===== config.mk =====
export PLATFORM = ihp-sg13g2
export DESIGN_NAME = sipo_deser32_flat
export DESIGN_NICKNAME = d
export VERILOG_FILES = /design/src/rtl/sipo_deser32_pkg.sv /design/src/rtl/sipo_deser32_if.sv /design/src/rtl/sipo_bit_counter.sv /design/src/rtl/sipo_deser32.sv /design/src/flat_wrapper.sv
export SDC_FILE = /design/constraint.sdc
export NUM_CORES = 1
export LEC_CHECK = 0
export BUFFER_PORTS_ARGS = -buffer_cell sg13g2_buf_1
export CAP_MARGIN = 20
export CORE_ASPECT_RATIO = 2
export CORE_MARGIN = 25
export CORE_UTILIZATION = 60
export CTS_CLUSTER_DIAMETER = 40
export DETAILED_ROUTE_END_ITERATION = 10
export PLACE_DENSITY = 0.87
export SYNTH_ARGS = -nofsm -noshare
export SYNTH_HDL_FRONTEND = slang
export SYNTH_SLANG_ARGS = --single-unit

===== constraint.sdc =====
create_clock -name clk -period 3.2 [get_ports clk]
set_input_delay 0 -clock clk [delete_from_list [all_inputs] [get_ports clk]]
set_output_delay 0 -clock clk [all_outputs]
set_load 0.02 [all_outputs]

===== src/rtl/sipo_deser32_pkg.sv =====
// sipo_pkg: shared constants for the sipo_deser32 serial receiver.
// State encodings are plain localparam constants so older tools and
// netlist-level scripts can match them by value.
// Optional feature macro: SIPO_PARITY_CHECK_EN (adds the S_PARITY state).
package sipo_pkg;

    localparam int WIDTH_DEF = 32;
    localparam int CNT_W_DEF = 6;

    localparam logic [1:0] S_IDLE   = 2'd0;
    localparam logic [1:0] S_SHIFT  = 2'd1;
    localparam logic [1:0] S_PARITY = 2'd2;

endpackage


===== src/rtl/sipo_deser32_if.sv =====
// sipo_deser32_if: frame handshake and parallel result bundle for the
// serial receiver. The master drives start/in/en; the slave (receiver)
// returns the word, the valid pulse and its status.
// Optional feature macro: SIPO_PARITY_CHECK_EN (adds perr).
interface sipo_deser32_if
    import sipo_pkg::*;
#(
    parameter int WIDTH = WIDTH_DEF,
    parameter int CNT_W = CNT_W_DEF
) ();

    logic             start;
    logic             in;
    logic             en;
    logic [WIDTH-1:0] out;
    logic             valid;
    logic             busy;
    logic [CNT_W-1:0] count;
`ifdef SIPO_PARITY_CHECK_EN
    logic             perr;

    modport master (output start, in, en, input out, valid, busy, count, perr);
    modport slave  (input start, in, en, output out, valid, busy, count, perr);
`else
    modport master (output start, in, en, input out, valid, busy, count);
    modport slave  (input start, in, en, output out, valid, busy, count);
`endif

endinterface


===== src/rtl/sipo_bit_counter.sv =====
// sipo_bit_counter: bit position counter for the serial receiver.
// Clear wins over increment; last flags the final data bit position.
module sipo_bit_counter #(
    parameter int WIDTH = 32,
    parameter int CNT_W = 6
) (
    input  logic             clk,
    input  logic             rst,
    input  logic             clr,
    input  logic             inc,
    output logic [CNT_W-1:0] count,
    output logic             last
);

    // Count accepted bits; cleared on frame arm and on frame completion.
    always_ff @(posedge clk or posedge rst) begin
        if (rst)
            count <= '0;
        else if (clr)
            count <= '0;
        else if (inc)
            count <= count + 1'b1;
    end

    assign last = (count == CNT_W'(WIDTH - 1));

endmodule


===== src/rtl/sipo_deser32.sv =====
// sipo_deser32: serial-in, parallel-out receiver, MSB first.
// Optional feature macro: SIPO_PARITY_CHECK_EN (even-parity bit after data,
// result reported on perr).
//
// state    | meaning
// ---------+-------------------------------------------------------------
// S_IDLE   | waiting for start; en ignored
// S_SHIFT  | collecting data bits on en=1; start restarts the frame
// S_PARITY | waiting for the parity bit on en=1 (parity build only)
module sipo_deser32
    import sipo_pkg::*;
#(
    parameter int WIDTH = WIDTH_DEF,
    parameter int CNT_W = CNT_W_DEF
) (
    input  logic clk,
    input  logic rst,
    sipo_deser32_if.slave bus
);

    logic [1:0]       state;
    logic [WIDTH-1:0] shreg;
    logic [WIDTH-1:0] shreg_nxt;
    logic [CNT_W-1:0] count;
    logic             last;
    logic             take_bit;
    logic             final_bit;

    // start always has priority, so a bit offered in the start cycle is dropped
    assign take_bit  = (state == S_SHIFT) && bus.en && !bus.start;
    assign final_bit = take_bit && last;
    assign shreg_nxt = {shreg[WIDTH-2:0], bus.in};

    sipo_bit_counter #(
        .WIDTH (WIDTH),
        .CNT_W (CNT_W)
    ) u_cnt (
        .clk   (clk),
        .rst   (rst),
        .clr   (bus.start || final_bit),
        .inc   (take_bit),
        .count (count),
        .last  (last)
    );

`ifdef SIPO_PARITY_CHECK_EN
    logic take_par;
    assign take_par = (state == S_PARITY) && bus.en && !bus.start;

    // Frame sequencing: arm/restart, data bits, then the parity bit.
    always_ff @(posedge clk or posedge rst) begin
        if (rst)
            state <= S_IDLE;
        else if (bus.start)
            state <= S_SHIFT;
        else if (final_bit)
            state <= S_PARITY;
        else if (take_par)
            state <= S_IDLE;
    end

    // Publish the word and parity result on the parity bit edge.
    always_ff @(posedge clk or posedge rst) begin
        if (rst) begin
            bus.out   <= '0;
            bus.valid <= 1'b0;
            bus.perr  <= 1'b0;
        end else begin
            bus.valid <= 1'b0;
            if (take_par) begin
                bus.out   <= shreg;
                bus.valid <= 1'b1;
                bus.perr  <= (^shreg) ^ bus.in;
            end
        end
    end
`else
    // The MSB is only shifted out; it is never needed for the result.
    logic unused_msb;
    assign unused_msb = shreg[WIDTH-1];

    // Frame sequencing: arm/restart, then data bits back to idle.
    always_ff @(posedge clk or posedge rst) begin
        if (rst)
            state <= S_IDLE;
        else if (bus.start)
            state <= S_SHIFT;
        else if (final_bit)
            state <= S_IDLE;
    end

    // Publish the word on the edge that samples the final data bit.
    always_ff @(posedge clk or posedge rst) begin
        if (rst) begin
            bus.out   <= '0;
            bus.valid <= 1'b0;
        end else begin
            bus.valid <= 1'b0;
            if (final_bit) begin
                bus.out   <= shreg_nxt;
                bus.valid <= 1'b1;
            end
        end
    end
`endif

    // Shift register: cleared on arm so a restart never mixes in stale bits.
    always_ff @(posedge clk or posedge rst) begin
        if (rst)
            shreg <= '0;
        else if (bus.start)
            shreg <= '0;
        else if (take_bit)
            shreg <= shreg_nxt;
    end

    assign bus.busy  = (state != S_IDLE);
    assign bus.count = count;

endmodule


===== src/flat_wrapper.sv =====
// flat-port wrapper written by rule: the top's interface ports become plain ports
module sipo_deser32_flat import sipo_pkg::*;
#(
    parameter int WIDTH = WIDTH_DEF,
    parameter int CNT_W = CNT_W_DEF
)
  (clk, rst, bus_start, bus_in, bus_en, bus_out, bus_valid, bus_busy, bus_count);
  sipo_deser32_if #(.WIDTH(WIDTH), .CNT_W(CNT_W)) bus_i ();
  input  logic clk;
  input  logic rst;
  input wire logic [$bits(bus_i.start)-1:0] bus_start;
  input wire logic [$bits(bus_i.in)-1:0] bus_in;
  input wire logic [$bits(bus_i.en)-1:0] bus_en;
  output wire logic [$bits(bus_i.out)-1:0] bus_out;
  output wire logic [$bits(bus_i.valid)-1:0] bus_valid;
  output wire logic [$bits(bus_i.busy)-1:0] bus_busy;
  output wire logic [$bits(bus_i.count)-1:0] bus_count;
  assign bus_i.start = bus_start;
  assign bus_i.in = bus_in;
  assign bus_i.en = bus_en;
  assign bus_out = bus_i.out;
  assign bus_valid = bus_i.valid;
  assign bus_busy = bus_i.busy;
  assign bus_count = bus_i.count;
  sipo_deser32 #(.WIDTH(WIDTH), .CNT_W(CNT_W)) u_core (.clk(clk), .rst(rst), .bus(bus_i));
endmodule

* After elaboration in Yosys (flattened, before gate mapping)
Index checks and enable logic that the tools add are counted.
** Operators by class
- Reduce and logical (&&, ||, !) cells :: 9
- Magnitude comparators :: 0
- Equality and inequality tests :: 2
- Bitwise gates (word level) :: 0
- Multiplexer cells :: 7
- Multipliers :: 0
- Divide/modulo/power cells :: 0
- Shifts and indexed selects :: 0
- Add/subtract/negate cells :: 1
** Operators by type and width (count)
- $mux W31 :: 2
- $mux W6 :: 2
- $reduce_bool A2 Y1 :: 4
- $add A6 B1 Y6 const B :: 1
- $eq A6 B5 Y1 const B :: 1
- $mux W2 :: 2
- $logic_and A1 B1 Y1 :: 3
- $eq A2 B1 Y1 const B :: 1
- $logic_not A1 Y1 :: 1
- $logic_or A1 B1 Y1 :: 1
- $mux W1 :: 1
** Word-level totals
- Bits in writable memories :: 0
- Output and inout port bits :: 40
- Memory bits (read-only) :: 0
- Bits in latches :: 0
- Register bits after elaboration :: 72
- Memories :: 0

* Depth between registers and ports, before layout
- Depth after elaboration :: 6
- Mapped depth :: 5
- Depth with buffers taken out :: 3

* Modules after synthesis
A second synthesis with hierarchy kept.
** Second synthesis, totals
- Cells, all modules :: 241
- Area total of the unflattened synthesis :: 5243.6 um2
** Modules (own cells, without submodules)
- sipo_deser32 :: instances 1, cells each 213, seq. area each 3184.3 um2, area each 4735.6 um2
- sipo_bit_counter :: instances 1, cells each 28, seq. area each 293.9 um2, area each 508.0 um2

* Worst setup path before layout
No wires, ideal clock.
- Kind :: register -> register
- Start point :: register u_core.state[0]
- End point :: register, netlist name u_core.bus.out[0]
- Slack :: 1.930 ns
- Stages on the path, launching flop included :: 5
- Period minus slack after synthesis :: 1.270 ns
- Buffers on the path :: 1
- Required time :: 3.078 ns
- Arrival time :: 1.148 ns
- Cell sequence :: dfrbpq_1 > nand4_1 > nor4_2 > buf_8 > mux2_1
** Between the ends
- Word-level cells in the longest chain between the ends :: 4
** Ends and longest elaborated chain
- from (decl) :: RTL line sipo_deser32.sv:21 : logic [1:0] state;
- from (signal assigned) :: RTL line sipo_deser32.sv:85 : state <= S_IDLE;
- from (signal assigned) :: RTL line sipo_deser32.sv:87 : state <= S_SHIFT;
- from (signal assigned) :: RTL line sipo_deser32.sv:89 : state <= S_IDLE;
- $eq A2 B1 Y1 :: RTL line sipo_deser32.sv:30 : assign take_bit = (state == S_SHIFT) && bus.en && !bus.start;
- $logic_and A1 B1 Y1 (2 in a row) :: RTL line sipo_deser32.sv:30
- $logic_and A1 B1 Y1 :: RTL line sipo_deser32.sv:31 : assign final_bit = take_bit && last;
No other way between the ends.
A chain may end at the register's enable or synchronous reset.

* Worst setup path after layout
- Start point :: register u_core.state[0]
- End point :: register, netlist name u_core.bus.out[8]
** Between the ends
- Word-level cells in the longest chain between the ends :: 4
** Ends and longest elaborated chain (RTL line)
- $eq A2 B1 Y1 :: sipo_deser32.sv:30
- $logic_and A1 B1 Y1 (2 in a row) :: sipo_deser32.sv:30
- $logic_and A1 B1 Y1 :: sipo_deser32.sv:31
No other way between the ends.

==> impl_metrics.ini <==
[drt]
via_count = 1932
postRouteAntennaNets = 0
drc = 0
drt_wl_total_um = 8390
first_pass_iters = 4
routedWlPerCell_um = 25.7
vias_per_cell = 5.93
drt_iter0_drc = 156

[finish]
areaGrowthSynthToFinish_pct = 16.3
fin_nets = 324
fill_cells = 365
fin_util = 0.727
final_layout_size_suffix_gt1_frac = 0.0552
num_antenna_cells = 0

[sta]
drv_fanout = 1
slew_headroom = 0.825
fin_skew_ns = 0.00402
fin_ws_ns = 1.45
drv_slew = 0
timing.fmax_mhz = 570
post-route-min-period_ns = 1.75
fin_tns_setup_ns = 0
period_share = 0.548
rsz0062_at_grt = false
hold_viol_final = 0
tightest_slew_ns = 0.438
setup_viol = 0

[die]
rows = 34
dieArea_sq_um = 21100
initial_core_util = 0.625
core_sq_um = 8390
tapcell.inserted = 0
die_width_um = 116
ios = 45
die_h_um = 182

[clock_network]
worstSkewPairLatency_ns = 0.33
postCtsSetupBuffers = 0
ctsHoldBuffers = 3
htreeDepth = 4
cts_made_buffers = 17
clk_pin_slew_ns = 0.03
clkSinkCount = 71
cts_buffer_depth = 2
cts_tree = built
cts_resized = 0
cts-root-buf = buf_4

[logic_synthesis]
ys_ff_latch = 71
yosys.area.top_type = dfrbpq_1
yosys-top-cells-area = dfrbpq_1 (66%), mux2_1 (11%), nand2_1 (8.7%)
yosysTopAreaCellShare = 0.664
synth_area_per_cell_sq_um = 21.8
syn_inst = 240
yosysWarnings = 1
synth_area_sq_um = 5240
ys_seq_area_frac = 0.664
yosysUniqueCellTypes = 20
syn-num-nets = 245

[placed_design]
gp_congestion = 0.482
portBuffers = 44
dpl.hpwl_um = 6470
preCtsSetupSlack_ns = 1.42

[setup_path]
reg2reg_slack_ns = 1.45
r2r_cells = 5
critical_path.startpoint = u_core.state[0]$_DFFE_PP0P_
endpoint = u_core.bus.out[8]$_DFFE_PP0P_
worstSetupPathType = reg -> reg
r2r-end = u_core.bus.out[8]$_DFFE_PP0P_
reg2reg_from = u_core.state[0]$_DFFE_PP0P_
arrival_ns = 1.97
start_kind = flop
required_ns = 3.41
crit_path_end_kind = flop
crit_path_max_fanout = 8

[grt]
grt_antenna_before_repair = 0
grt_pass1_vias = 1994
grt_max_degree = 17
grt.overflow.total = 0
grt_use_total = 0.0597
grt_pass1_wl_um = 13500

[power]
power_leakage_nw = 180
peakVddDrop_uv = 2130
pwr_density_cell_nw_per_um2 = 305

[run_status]
status = finished, violations left
violations = fanout limit

[worst_hold_path]
hp-class = in -> async

[job]
cap_viol_max_count = 0
[Yosys cell counts]
library cell and count:
a21o_1 1, a21oi_1 32, and2_1 2, and4_1 1, buf_1 12, buf_8 3, dfrbpq_1 71, inv_1 3
mux2_1 33, nand2_1 63, nand3_1 3, nand3b_1 1, nand4_1 2, nor2_1 6, nor2b_1 1, nor3_1 1
nor4_2 1, o21ai_1 1, xnor2_1 2, xor2_1 1
[cell families after synthesis]
kind of cell	after synthesis	synth area share
compound gates	34	0.0595
xor+xnor	3	0.00831
buf+inv	18	0.0332
flops	71	0.664
mux	33	0.114
simple gates	81	0.121
[worst min path at each step]
stage,startpoint,endpoint,depth (start not counted)
floorplan,bus_in,u_core.shreg[0]$_DFFE_PP0P_,2
detailed placement,bus_in,u_core.shreg[0]$_DFFE_PP0P_,3
global route,rst,u_core.bus.out[24]$_DFFE_PP0P_,2
finish,rst,u_core.bus.out[24]$_DFFE_PP0P_,2
global placement,bus_in,u_core.shreg[0]$_DFFE_PP0P_,3
CTS,rst,u_core.bus.out[24]$_DFFE_PP0P_,2
[placed cells by master (no fill, tap or decap)]
| cell type | netlist | final |
|---|---|---|
| nor3_1 | 1 | 1 |
| nand2_1 | 63 | 63 |
| buf_8 | 3 | 16 |
| dfrbpq_1 | 71 | 71 |
| buf_4 | 0 | 1 |
| a21o_1 | 1 | 1 |
| nor2_1 | 6 | 6 |
| dlygate4sd3_1 | 0 | 3 |
| xor2_1 | 1 | 1 |
| xnor2_1 | 2 | 2 |
| nand3_1 | 3 | 3 |
| and4_1 | 1 | 1 |
| buf_1 | 12 | 72 |
| inv_1 | 3 | 12 |
| nor4_2 | 1 | 1 |
| a21oi_1 | 32 | 32 |
| nand3b_1 | 1 | 1 |
| and2_1 | 2 | 2 |
| nand4_1 | 2 | 2 |
| o21ai_1 | 1 | 1 |
| mux2_1 | 33 | 33 |
| nor2b_1 | 1 | 1 |
[state kept, by name (all words and copies together), names as in the netlist]
signal              flops
u_core.bus.out         32
u_core.u_cnt.count      6
u_core.bus.valid        1
u_core.shreg           31
u_core.state            1
[critical path, cell delays in order (launching register included)]
cell      delay [ns]
dfrbpq_1        0.23
nand4_1         0.22
nor4_2          0.42
buf_1           0.30
buf_1           0.25
mux2_1          0.21
[layout make-up]
class / count / area, sq um / area share
sequential: 71 / 3480 / 0.571
timing repair buffer: 75 / 572 / 0.0938
clock buffer: 17 / 392 / 0.0643
inverter: 3 / 16.3 / 0.00268
clock inverter: 9 / 49.0 / 0.00804
multi-input combinational: 151 / 1590 / 0.261
[per-stage QoR]
stage	instances	power (mW)	cell area (sq um)	hold slack (ns)
after floorplan	240	1.24	5240	0.106
after global placement	297	1.25	5610	0.196
after detailed placement	297	1.25	5610	0.199
after CTS	326	1.87	6100	0.0228
after global routing	326	1.91	6100	0.0217
final	326	1.86	6100	0.0201
[per-layer routing]
metal | up-vias | part of all wire | wire (um) | GRT usage
Metal5 | - | 0 | 0 | 0
Metal4 | 0 | 0.018 | 151 | 0
Metal3 | 26 | 0.37 | 3080 | 0.0787
Metal2 | 876 | 0.62 | 5160 | 0.172
Metal1 | 1030 | - | - | -
[report_power, final]
| part | internal [mW] | total, mW | switching (mW) |
|---|---|---|---|
| combinational | 0.0106 | 0.0393 | 0.0287 |
| sequential | 1.20 | 1.21 | 0.00291 |
| clock | 0.384 | 0.617 | 0.232 |
| total | 1.60 | 1.86 | 0.264 |
(Power assumes the default switching activity.)
